**src/rtl/lbm_lattice_reader.sv**
```systemverilog
// Raster-order readout of the nine per-direction distribution RAMs onto a
// valid/ready stream: one beat per lattice cell, tagged with x, y and last.
module lbm_lattice_reader #(
    parameter int DATA_WIDTH    = 16,
    parameter int ADDRESS_WIDTH = 12,
    parameter int WIDTH         = 64,
    parameter int HEIGHT        = 64,
    localparam int XW = (WIDTH  > 1) ? $clog2(WIDTH)  : 1,
    localparam int YW = (HEIGHT > 1) ? $clog2(HEIGHT) : 1
) (
    input  logic                     clk,
    input  logic                     rst,
    input  logic                     start,
    output logic                     busy,
    output logic                     done,
    output logic [ADDRESS_WIDTH-1:0] rd_addr,
    input  logic [9*DATA_WIDTH-1:0]  rd_data,
    output logic                     out_valid,
    input  logic                     out_ready,
    output logic [9*DATA_WIDTH-1:0]  out_data,
    output logic [XW-1:0]            out_x,
    output logic [YW-1:0]            out_y,
    output logic                     out_last
);

    localparam int BEAT_W = 9 * DATA_WIDTH;
    localparam int DEPTH  = 3;
    localparam logic [XW-1:0] X_MAX = XW'(WIDTH - 1);
    localparam logic [YW-1:0] Y_MAX = YW'(HEIGHT - 1);

    typedef enum logic [1:0] {
        ST_IDLE,
        ST_RUN,
        ST_DRAIN,
        ST_DONE
    } state_t;

    state_t                   state_q, state_d;
    logic                     busy_q, busy_d;
    logic                     done_q, done_d;
    logic [XW-1:0]            x_q, x_d;
    logic [YW-1:0]            y_q, y_d;
    logic [ADDRESS_WIDTH-1:0] addr_q, addr_d;
    logic [ADDRESS_WIDTH-1:0] rd_addr_q, rd_addr_d;
    logic                     inflight_q, inflight_d;
    logic [XW-1:0]            tag_x_q, tag_x_d;
    logic [YW-1:0]            tag_y_q, tag_y_d;
    logic                     tag_last_q, tag_last_d;
    logic [BEAT_W-1:0]        fifo_data_q [DEPTH];
    logic [BEAT_W-1:0]        fifo_data_d [DEPTH];
    logic [XW-1:0]            fifo_x_q [DEPTH];
    logic [XW-1:0]            fifo_x_d [DEPTH];
    logic [YW-1:0]            fifo_y_q [DEPTH];
    logic [YW-1:0]            fifo_y_d [DEPTH];
    logic                     fifo_last_q [DEPTH];
    logic                     fifo_last_d [DEPTH];
    logic [1:0]               wr_ptr_q, wr_ptr_d;
    logic [1:0]               rd_ptr_q, rd_ptr_d;
    logic [1:0]               count_q, count_d;

    logic issue;
    logic last_cell;
    logic push;
    logic pop;

    function automatic logic [1:0] ptr_next(input logic [1:0] p);
        return (p == 2'(DEPTH - 1)) ? 2'd0 : p + 2'd1;
    endfunction

    // A read is only issued when a FIFO slot is guaranteed for its return,
    // so the FIFO cannot overflow and out_ready never reaches the address path.
    assign last_cell = (x_q == X_MAX) && (y_q == Y_MAX);
    assign issue     = (state_q == ST_RUN) &&
                       (({1'b0, count_q} + {2'b00, inflight_q}) < 3'(DEPTH));
    assign push      = inflight_q;
    assign pop       = (count_q != 2'd0) && out_ready;

    always_comb begin
        state_d     = state_q;
        x_d         = x_q;
        y_d         = y_q;
        addr_d      = addr_q;
        rd_addr_d   = rd_addr_q;
        inflight_d  = 1'b0;
        tag_x_d     = tag_x_q;
        tag_y_d     = tag_y_q;
        tag_last_d  = tag_last_q;
        fifo_data_d = fifo_data_q;
        fifo_x_d    = fifo_x_q;
        fifo_y_d    = fifo_y_q;
        fifo_last_d = fifo_last_q;
        wr_ptr_d    = wr_ptr_q;
        rd_ptr_d    = rd_ptr_q;
        count_d     = count_q;

        if (issue) begin
            rd_addr_d  = addr_q;
            inflight_d = 1'b1;
            tag_x_d    = x_q;
            tag_y_d    = y_q;
            tag_last_d = last_cell;
            addr_d     = addr_q + ADDRESS_WIDTH'(1);
            if (x_q == X_MAX) begin
                x_d = '0;
                y_d = y_q + YW'(1);
            end else begin
                x_d = x_q + XW'(1);
            end
        end

        // RAM data arrives one cycle after its address; capture it with its tag.
        if (push) begin
            fifo_data_d[wr_ptr_q] = rd_data;
            fifo_x_d[wr_ptr_q]    = tag_x_q;
            fifo_y_d[wr_ptr_q]    = tag_y_q;
            fifo_last_d[wr_ptr_q] = tag_last_q;
            wr_ptr_d              = ptr_next(wr_ptr_q);
        end
        if (pop) begin
            rd_ptr_d = ptr_next(rd_ptr_q);
        end
        case ({push, pop})
            2'b10:   count_d = count_q + 2'd1;
            2'b01:   count_d = count_q - 2'd1;
            default: count_d = count_q;
        endcase

        case (state_q)
            ST_IDLE: begin
                if (start) begin
                    state_d = ST_RUN;
                    x_d     = '0;
                    y_d     = '0;
                    addr_d  = '0;
                end
            end
            ST_RUN: begin
                if (issue && last_cell) begin
                    state_d = ST_DRAIN;
                end
            end
            ST_DRAIN: begin
                if ((count_q == 2'd0) && !inflight_q) begin
                    state_d = ST_DONE;
                end
            end
            default: state_d = ST_IDLE;
        endcase

        busy_d = (state_d == ST_RUN) || (state_d == ST_DRAIN);
        done_d = (state_d == ST_DONE);
    end

    always_ff @(posedge clk or posedge rst) begin
        if (rst) begin
            state_q    <= ST_IDLE;
            busy_q     <= 1'b0;
            done_q     <= 1'b0;
            x_q        <= '0;
            y_q        <= '0;
            addr_q     <= '0;
            rd_addr_q  <= '0;
            inflight_q <= 1'b0;
            tag_x_q    <= '0;
            tag_y_q    <= '0;
            tag_last_q <= 1'b0;
            for (int i = 0; i < DEPTH; i++) begin
                fifo_data_q[i] <= '0;
                fifo_x_q[i]    <= '0;
                fifo_y_q[i]    <= '0;
                fifo_last_q[i] <= 1'b0;
            end
            wr_ptr_q   <= 2'd0;
            rd_ptr_q   <= 2'd0;
            count_q    <= 2'd0;
        end else begin
            state_q     <= state_d;
            busy_q      <= busy_d;
            done_q      <= done_d;
            x_q         <= x_d;
            y_q         <= y_d;
            addr_q      <= addr_d;
            rd_addr_q   <= rd_addr_d;
            inflight_q  <= inflight_d;
            tag_x_q     <= tag_x_d;
            tag_y_q     <= tag_y_d;
            tag_last_q  <= tag_last_d;
            fifo_data_q <= fifo_data_d;
            fifo_x_q    <= fifo_x_d;
            fifo_y_q    <= fifo_y_d;
            fifo_last_q <= fifo_last_d;
            wr_ptr_q    <= wr_ptr_d;
            rd_ptr_q    <= rd_ptr_d;
            count_q     <= count_d;
        end
    end

    // The RAM samples the address on the issuing edge; when idle it re-reads the held one.
    assign rd_addr   = issue ? addr_q : rd_addr_q;
    assign busy      = busy_q;
    assign done      = done_q;
    assign out_valid = (count_q != 2'd0);
    assign out_data  = fifo_data_q[rd_ptr_q];
    assign out_x     = fifo_x_q[rd_ptr_q];
    assign out_y     = fifo_y_q[rd_ptr_q];
    assign out_last  = fifo_last_q[rd_ptr_q];

endmodule

```
**config.mk**
```make
export PLATFORM = asap7
export DESIGN_NAME = lbm_lattice_reader
export DESIGN_NICKNAME = d
export VERILOG_FILES = /design/src/rtl/lbm_lattice_reader.sv
export SDC_FILE = /design/constraint.sdc
export NUM_CORES = 1
export LEC_CHECK = 0
export ABC_AREA = 0
export BUFFER_PORTS_ARGS = -buffer_cell BUFx2_ASAP7_75t_R
export CORE_UTILIZATION = 45
export CORNER = TC
export CTS_CLUSTER_DIAMETER = 10
export DETAILED_ROUTE_END_ITERATION = 10
export PLACE_DENSITY_LB_ADDON = 0.2
export SKIP_CTS_REPAIR_TIMING = 1
export SLEW_MARGIN = 20
export SYNTH_ARGS = -nofsm -noshare
export SYNTH_HDL_FRONTEND = slang
export SYNTH_SLANG_ARGS = --single-unit
```
**constraint.sdc**
```tcl
# times in ps, capacitances in fF
create_clock -name clk -period 4920 [get_ports clk]
set_input_delay 1476 -clock clk [delete_from_list [all_inputs] [get_ports clk]]
set_output_delay 1476 -clock clk [all_outputs]
set_load 0.5 [all_outputs]
```
# Word-level counts from Yosys, hierarchy flattened
# Cells that the tools add are included.
dict set report totals {
  ff_bits 531
  input_bits 148
  out_inout_bits 172
  word_cells 105
}
dict set report op_classes {
  addsub 8
  n_lt_le_gt_ge 4
  eq_ne 11
  n_mux 42
  n_bitwise 2
  n_reduce_logical 12
}
# op count
set op_table {}
lappend op_table {{bitwise mux 432 bit} 1}
lappend op_table {{two-way mux 144 bit} 3}
lappend op_table {{binary-select mux 144 bit (select 2 bit)} 1}
lappend op_table {{demux 144 bit (select 2 bit)} 1}
lappend op_table {{two-way mux 6 bit} 13}
lappend op_table {{two-way mux 12 bit} 4}
lappend op_table {{bitwise mux 18 bit} 2}
lappend op_table {{binary-select mux 6 bit (select 2 bit)} 2}
lappend op_table {{adder 12 x 1 -> 12 bit (second input constant)} 1}
lappend op_table {{adder 6 x 1 -> 6 bit (second input constant)} 2}
lappend op_table {{demux 6 bit (select 2 bit)} 1}
lappend op_table {{== test 2 bit (second input constant)} 6}
lappend op_table {{== test 6 bit (second input constant)} 2}
lappend op_table {{two-way mux 2 bit} 5}
lappend op_table {{adder 2 x 1 -> 2 bit (second input constant)} 3}
lappend op_table {{== test 2 x 1 -> 1 bit (second input constant)} 3}
lappend op_table {{greater-or-equal comparator 3 bit (second input constant)} 2}
lappend op_table {{logical AND 1 bit} 6}
lappend op_table {{inverter 2 -> 3 bit} 2}
lappend op_table {{case mux 2 bit (3 select lines)} 1}
lappend op_table {{zero test 2 bit} 2}
lappend op_table {{two-way mux 1 bit} 4}
lappend op_table {{case mux 2 bit (2 select lines)} 1}
lappend op_table {{nonzero test 2 bit} 2}
lappend op_table {{9 further kinds} 9}

# Longest topological paths before layout
# Gate-level depths: netlist (run 1).
dict set report depth {
  ltp_word 8
  ltp_mapped 7
  ltp_nobuf 5
}

# Worst setup path after synthesis (run 1)
# No wires, ideal clock.
dict set report synth_path {
  path_kind {register to output}
  from {register rd_ptr_q[0]}
  to {output out_x[0]}
  t_arrival_ps 233.7
  setup_slack_ps 3210.3
  stages_incl_launch_ff 7
  n_path_buf 3
  path_cell_list {DFFASRHQNx1 > BUFx2 > INVx1 > BUFx2 > BUFx2 > NAND2x1 > AO32x1}
}
dict set report synth_between {
  elab_chain_cells 4
}
# item line_no
set synth_rtl {}
lappend synth_rtl {{from (decl)} 58} ;# logic [1:0] rd_ptr_q, rd_ptr_d;
lappend synth_rtl {{from (signal assigned)} 193} ;# rd_ptr_q <= rd_ptr_d;
lappend synth_rtl {{inverter 2 -> 3 bit (implied by the code)} 204} ;# assign out_x = fifo_x_q[rd_ptr_q];
lappend synth_rtl {{binary-select mux 6 bit (select 2 bit)} 204}
lappend synth_rtl {{two-way mux 6 bit (implied by the code) (2 in a row)} 204}
lappend synth_rtl {{to (decl)} 21} ;# output logic [XW-1:0] out_x,
# No other way between the ends. The select of a mux whose other input is x is not followed.

# Worst setup path in the final report (run 1)
dict set report layout_path {
  from {register rd_ptr_q[0]}
  to {output out_data[92]}
}
dict set report layout_between {
  elab_chain_cells 4
}
# item line_no
set layout_rtl {}
lappend layout_rtl {{inverter 2 -> 3 bit (implied by the code)} 203} ;# assign out_data = fifo_data_q[rd_ptr_q];
lappend layout_rtl {{binary-select mux 144 bit (select 2 bit)} 203}
lappend layout_rtl {{two-way mux 144 bit (implied by the code) (2 in a row)} 203}
lappend layout_rtl {{to (decl)} 20} ;# output logic [9*DATA_WIDTH-1:0] out_data,
# No other way between the ends. The select of a mux whose other input is x is not followed.

==> results of run 1 <==
==> worst max path at each step <==
stage                     slack (ps)   startpoint             to
after global placement          2923  rd_ptr_q[0]  out_data[105]
after detailed placement        2920  rd_ptr_q[0]   out_data[95]
after global routing            2788  rd_ptr_q[0]   out_data[96]
final                           2827  rd_ptr_q[0]   out_data[92]
after floorplan                 1960          rst      addr_q[0]
after CTS                       2817  rd_ptr_q[0]   out_data[95]
==> cells in the mapped netlist, types with 9 or more instances <==
cell type	number
BUFx2	179
NAND2x1	619
AND3x1	24
AND2x2	64
AO32x1	153
OR3x1	15
AOI21x1	56
OAI21x1	14
OR2x2	150
INVx1	166
AO21x1	9
DFFASRHQNx1	531
OA21x2	441
==> power breakdown <==
part | switching [mW] | total [mW] | leakage [nW] | internal, mW
clock network | 0.0474 | 0.103 | 21.2 | 0.0557
logic | 0.165 | 0.346 | 168 | 0.181
registers | 0.0461 | 0.271 | 98.2 | 0.225
total | 0.259 | 0.720 | 288 | 0.461
==> layer usage <==
metal | vias up | track usage (%) | share of wire (%)
M1 | 9014 | - | -
M2 | 14900 | 24.49 | 36
M3 | 1773 | 22.07 | 51
M4 | 280 | 2.658 | 10
M5 | 2 | 2.659 | 3.6
M6 | 0 | 0 | 0
M7 | - | 0 | 0
==> per-stage QoR <==
| stage | worst slack (ps) | util [%] |
|---|---|---|
| 6_report | 2827 | 52.92 |
| 5_1_grt | 2788 | 52.92 |
| 4_1_cts | 2817 | 52.46 |
| 3_5_place_dp | 2920 | 50.70 |
| 3_3_place_gp | 2923 | 50.70 |
| 2_1_floorplan | 1960 | - |
==> cells by family (layout without fill, tap and decap cells) <==
kind of cell,Yosys count,after routing,synth area share (%)
AND/OR/NAND/NOR,887,887,20.86
AO/OA/AOI/OAI,675,675,19.30
flip-flops,531,531,53.93
buffers and inverters,349,576,5.558
XOR/XNOR,8,8,0.3437
other,1,531,0.01172
==> sequential cells by signal (all words and copies together), names as in the netlist, 2 cells and up <==
name,cells
fifo_data_q,432
fifo_x_q,18
fifo_y_q,18
addr_q,12
rd_addr_q,12
tag_x_q,6
tag_y_q,6
x_q,6
y_q,6
fifo_last_q,3
count_q,2
rd_ptr_q,2
state_q,2
wr_ptr_q,2
==> cells in the final DEF, fill, tap and decap left out, types with 14 or more instances in the layout <==
cell	n
INVx1	164
AND3x1	24
OAI21x1	14
DFFASRHQNx1	531
OA21x2	441
BUFx16f	34
AOI21x1	56
NAND2x1	619
AND2x2	64
AO32x1	153
TIEHIx1	531
BUFx2	325
OR2x2	150
OR3x1	15
==> area by class of cell <==
| type | instances | area, um2 | area share [%] |
|---|---|---|---|
| clock inverters | 9 | 1.589 | 0.3653 |
| inverters | 166 | 7.348 | 1.689 |
| clock buffers | 50 | 12.89 | 2.962 |
| flip-flops and latches | 531 | 201.3 | 46.27 |
| multi-input cells | 1570 | 151.2 | 34.75 |
| well taps | 266 | 7.757 | 1.783 |
| tie cells | 531 | 23.23 | 5.338 |
| repair buffers | 351 | 29.79 | 6.847 |
==> worst max-delay path: cells and delay by family (launching register included) <==
| family | cells | cell delay (ps) |
|---|---|---|
| AO/OA/AOI/OAI | 1 | 29 |
| flip-flops | 1 | 106 |
| AND/OR/NAND/NOR | 1 | 37 |
| buffers and inverters | 5 | 289 |
==> flow_summary.json, run 1 <==
{
  "initial_utilization_pct": 45.40,
  "number_of_antenna_cells_inserted": 0,
  "synth.yosys.seq_area_share_pct": 53.93,
  "dpl.cell_count": 3406,
  "core_footprint_um2": 822.2,
  "p_total_uw": 720.5,
  "cts_max_level": 2,
  "drt-total-wl_um": 8518,
  "syn_inst": 2451,
  "fillCellCount": 4099,
  "violations": "max-slew violations",
  "finalSetupViolations": 0,
  "max_cap_violations": 0,
  "report.final.hold_viol_count": 0,
  "io_buffer_count": 319,
  "route.detailed.vias_per_inst": 7.474,
  "gp_congestion": 0.5686,
  "timing.critical_path.slowest_cell_delay_ps": 106,
  "rr_worst_depth": 7,
  "fp.dieH_um": 30.80,
  "grt_remaining_overflow": 0,
  "crit_chain": "BUFx3, INVx4, BUFx10, BUFx24, NAND2x1, AO32x1, BUFx2",
  "worst-endpoint-arrival_ps": 617,
  "final_standard_cell_count_with_taps_included_and_fillers_excluded": 3474,
  "final_layout_size_suffix_gt1_share_pct": 33.57,
  "static-leakage-power_nw": 287.7,
  "cts_buffer_depth": 3,
  "hold_depth": 1,
  "routed_wl_per_cell_um": 2.452,
  "overall_global_routing_usage_pct": 10.59,
  "initialDrtViolationCount": 570,
  "crit_slowest_cell": "DFFASRHQNx1",
  "cts-root-buf": "BUFx8",
  "crit_fanout": 55,
  "grt_first_pass_wirelength_um": 13220,
  "cts.reportedPaths.clkPinSlew_ps": 16,
  "outcome": "finished with violations",
  "power.ir.vdd_worst_uv": 847.5,
  "drtAntennaViolNets": 0,
  "post_synth_num_cell_types": 24,
  "timing.hold.worst.class": "reg2reg",
  "number_of_standard_cell_rows_in_the_floorplan": 106,
  "syn_area_per_cell_um2": 0.1523,
  "worst_r2r_startpoint": "inflight_q",
  "floorplan.die_area_um2": 948.6,
  "detailed_place_hpwl_um": 5155,
  "synthFlopType": "DFFASRHQNx1",
  "tritoncts_num_sinks": 531,
  "area_share_of_the_largest_cell_type_after_synthesis_pct": 53.93,
  "setup_repair_after_global_routing_missed_its_margin": "no",
  "cts_made_buffers": 34,
  "setup.worst_path.class": "reg2out",
  "timing.clock.skew_ps": 9.432,
  "detailroute.wirelength.m3_um": 4316,
  "final_max_slew_viol_count": 29,
  "endpoint_kind": "primary output",
  "critPathLaunchType": "register",
  "firstDrtPassIters": 4,
  "power-per-cell-area_mw_per_mm2": 1656,
  "hold-path-endpoint": "rd_addr_q[4]",
  "holdCritStartpoint": "rd_addr_q[4]",
  "post_synth_instance_area_um2": 373.3,
  "route.vias.total": 25960,
  "required_ps": 3444,
  "final.min_clock_period_ps": 2093,
  "relSlewSlack_pct": -9.264,
  "synthArstFlopShare_pct": 100.0,
  "vias_in_the_first_global_route": 23950,
  "reg2reg_setup_slack_ps": 4331,
  "synth-seq-cells": 531,
  "final_net_count": 3333,
  "clk_latency_ps": 93,
  "m4_wirelength_um": 866,
  "synthTopCellsByArea": "DFFASRHQNx1 (54%), NAND2x1 (15%), OA21x2 (12%)",
  "biggest_area_consumer_among_synthesized_cells": "DFFASRHQNx1",
  "rr_endpoint": "fifo_data_q[392]",
  "min_period_over_period_pct": 42.54,
  "setup_tns_ps": 0,
  "fin_hold_ws_ps": 54.32,
  "cts_tree": "done",
  "achievable-frequency_mhz": 477.7,
  "area_growth_pct": 16.56,
  "floorplan.io_pins": 320,
  "detail_route.wirelength.m2_um": 3025,
  "detail_route.drc_violations": 0,
  "worst-slew-pin-transition_ps": 349.6,
  "placement.cell_area_um2": 416.9,
  "final_design_area_no_fill_um2": 435.1,
  "yosysWarnings": 1,
  "die-width_um": 30.80,
  "pin_count_of_the_biggest_net_entering_global_routing": 167
}
(Power assumes the default switching activity.)
==> run 2: changes to the inputs <==
--- a/config.mk
+++ b/config.mk
@@ -5,7 +5,7 @@
 export SDC_FILE = /design/constraint.sdc
 export NUM_CORES = 1
 export LEC_CHECK = 0
-export ABC_AREA = 0
+export ABC_AREA = 1
 export BUFFER_PORTS_ARGS = -buffer_cell BUFx2_ASAP7_75t_R
 export CORE_UTILIZATION = 45
 export CORNER = TC
==> constraint.sdc (replaced) <==
# times in ps, capacitances in fF
create_clock -name clk -period 2110 [get_ports clk]
set_input_delay 633 -clock clk [delete_from_list [all_inputs] [get_ports clk]]
set_output_delay 633 -clock clk [all_outputs]
set_load 0.5 [all_outputs]
==> flow_summary.json, run 2 <==
{
  "outcome": "finished clean",
  "setup.worst_path.class": "reg2out",
  "cts_made_buffers": 31,
  "initial_utilization_pct": 45.42,
  "synth_fa_ha_area_share_pct": 0,
  "route.detailed.vias_per_inst": 6.960,
  "fraction_of_the_mapped_netlist_area_in_compound_gates_pct": 19.24,
  "report.final.hold_viol_count": 0,
  "detail_route.wirelength.m2_um": 3014,
  "dr_top_layer": "M5",
  "number_of_antenna_cells_inserted": 0,
  "synth.yosys.seq_area_share_pct": 54.93,
  "cts_max_level": 1,
  "power-per-cell-area_mw_per_mm2": 3379,
  "synthArstFlopShare_pct": 100.0,
  "crit_slowest_cell": "BUFx3",
  "vias_in_the_first_global_route": 22840,
  "finalSetupViolations": 0,
  "power.ir.vdd_worst_uv": 1167,
  "io_buffer_count": 319,
  "endpoint_kind": "primary output",
  "clk_latency_ps": 107,
  "detail_route.drc_violations": 0,
  "fp.dieH_um": 30.54,
  "final_layout_size_suffix_gt1_share_pct": 13.06,
  "area_growth_pct": 16.35,
  "setup_repair_after_global_routing_missed_its_margin": "no",
  "post_synth_instance_area_um2": 366.5,
  "p_total_mw": 1.441,
  "detailroute.wirelength.m3_um": 3597,
  "static-leakage-power_nw": 252.6,
  "critPathBufInv": 3,
  "die-width_um": 30.54,
  "final.min_clock_period_ps": 1174,
  "final_max_slew_viol_count": 0,
  "layout_common_cells": "NOR2x1 (671), DFFASRHQNx1 (531), TIEHIx1 (531), AO21x1 (497), INVx1 (364)",
  "cts-root-buf": "BUFx8",
  "largest_register": "fifo_data_q",
  "tritoncts_num_sinks": 531,
  "area_share_of_the_largest_cell_type_after_synthesis_pct": 54.93,
  "routed_wl_per_cell_um": 2.226,
  "biggest_area_consumer_among_synthesized_cells": "DFFASRHQNx1",
  "m4_wirelength_um": 921,
  "initialDrtViolationCount": 753,
  "relSlewSlack_pct": 18.15,
  "worst-endpoint-arrival_ps": 541,
  "grt_remaining_overflow": 0,
  "synth.most_common_cell": "NOR2x1",
  "min_period_over_period_pct": 55.62,
  "yosys.area_share.xor_xnor_pct": 0.1313,
  "syn_inst": 2501,
  "required_ps": 1477,
  "firstDrtPassIters": 4,
  "yosysWarnings": 1,
  "final_core_utilization_pct": 52.85,
  "route.vias.total": 24580,
  "core_footprint_um2": 806.8,
  "pin_count_of_the_biggest_net_entering_global_routing": 147,
  "achievable-frequency_mhz": 852.1,
  "grt_first_pass_wirelength_um": 12340,
  "synthSimpleGateAreaFrac_pct": 18.10,
  "cts_tree": "done",
  "synthTopCellsByArea": "DFFASRHQNx1 (55%), NOR2x1 (16%), AO21x1 (12%)",
  "layout_commonest_cell": "NOR2x1",
  "overall_global_routing_usage_pct": 10.01,
  "max_cap_violations": 0,
  "reg.largest.list": "fifo_data_q: 432 flops, fifo_x_q: 18 flops, fifo_y_q: 18 flops",
  "synth-seq-cells": 531,
  "number_of_standard_cell_rows_in_the_floorplan": 105,
  "fin_hold_ws_ps": 52.97,
  "synth_common_cells": "NOR2x1 (671), DFFASRHQNx1 (531), AO21x1 (497), INVx1 (366), BUFx2 (162)",
  "critPathLaunchType": "register",
  "gp_congestion": 0.5752,
  "post_synth_num_cell_types": 21,
  "drt-total-wl_um": 7862,
  "syn_area_per_cell_um2": 0.1465,
  "crit_chain": "AND2x2, INVx4, BUFx3, NOR2x1, AO221x1, BUFx2",
  "largest_register_ffs": 432,
  "crit_fanout": 60,
  "worst-slew-pin-transition_ps": 261.9,
  "timing.clock.skew_ps": 13.20,
  "final_net_count": 3394,
  "synthFlopType": "DFFASRHQNx1",
  "detailed_place_hpwl_um": 5055,
  "cts.reportedPaths.clkPinSlew_ps": 18,
  "dominant_combinational_cell_family_by_area_after_synthesis": "compound AO/OA/AOI/OAI gates",
  "floorplan.io_pins": 320,
  "cts_buffer_depth": 3,
  "timing.hold.worst.class": "reg2reg",
  "timing.critical_path.max_delay_family": "buffers and inverters",
  "timing.critical_path.slowest_cell_delay_ps": 81,
  "setup_tns_ps": 0,
  "floorplan.die_area_um2": 932.4,
  "drtAntennaViolNets": 0
}
run 2: power breakdown:
part | internal (mW) | switching [mW] | total [mW] | leakage, nW
clock | 0.114 | 0.111 | 0.225 | 19.3
sequential | 0.463 | 0.103 | 0.566 | 87.9
combinational | 0.309 | 0.340 | 0.650 | 145
run 2: path summary, 6_finish.rpt:
kind                              startpoint                to  slack (ps)  cells past startpoint
max in group asynchronous                rst  fifo_data_q[146]        1161                      5
min in group asynchronous                rst  fifo_data_q[239]         546                      2
worst max-delay path             rd_ptr_q[1]      out_data[45]         936                      6
worst min-delay path            rd_addr_q[7]      rd_addr_q[7]          53                      1
worst min register to register  rd_addr_q[7]      rd_addr_q[7]          53                      1
worst max register to register    inflight_q  fifo_data_q[334]        1505                      6
run 2: logic make-up after synthesis:
family                 after synthesis
flip-flops                         531
XOR/XNOR                             3
other                                1
AND/OR/NAND/NOR                    748
buffers and inverters              528
AO/OA/AOI/OAI                      690
run 2: worst reg2reg max path, stage delays in order, from the launching register on:
cell and delay (ps):
DFFASRHQNx1 75, INVx1 38, AND3x1 116, BUFx10 79, BUFx3 192, NOR2x1 61
AO21x1 29
run 2: per-layer routing:
metal	vias to the layer above	global-route usage, %
M7	-	0
M4	230	2.842
M5	0	2.578
M2	13820	25.16
M3	1546	19.00
M6	0	0
M1	8992	-
run 2: layout make-up:
cell class	count	area, um2
Fill cell	4128	380.4
Inverter	366	16.15
Tie cell	531	23.23
Clock inverter	17	2.668
Tap cell	263	7.669
Multi-Input combinational cell	1441	137.3
Clock buffer	39	10.82
Sequential cell	531	201.3
Timing Repair Buffer	344	27.25
run 2: metrics by stage:
stage	setup WS, ps	instance area (um2)	std cells
2_1_floorplan	742.1	389.7	3031
4_1_cts	951.2	425.1	3529
3_3_place_gp	1075	411.6	3473
5_1_grt	919.7	426.4	3532
3_5_place_dp	1072	411.6	3473
6_report	936.4	426.4	3532
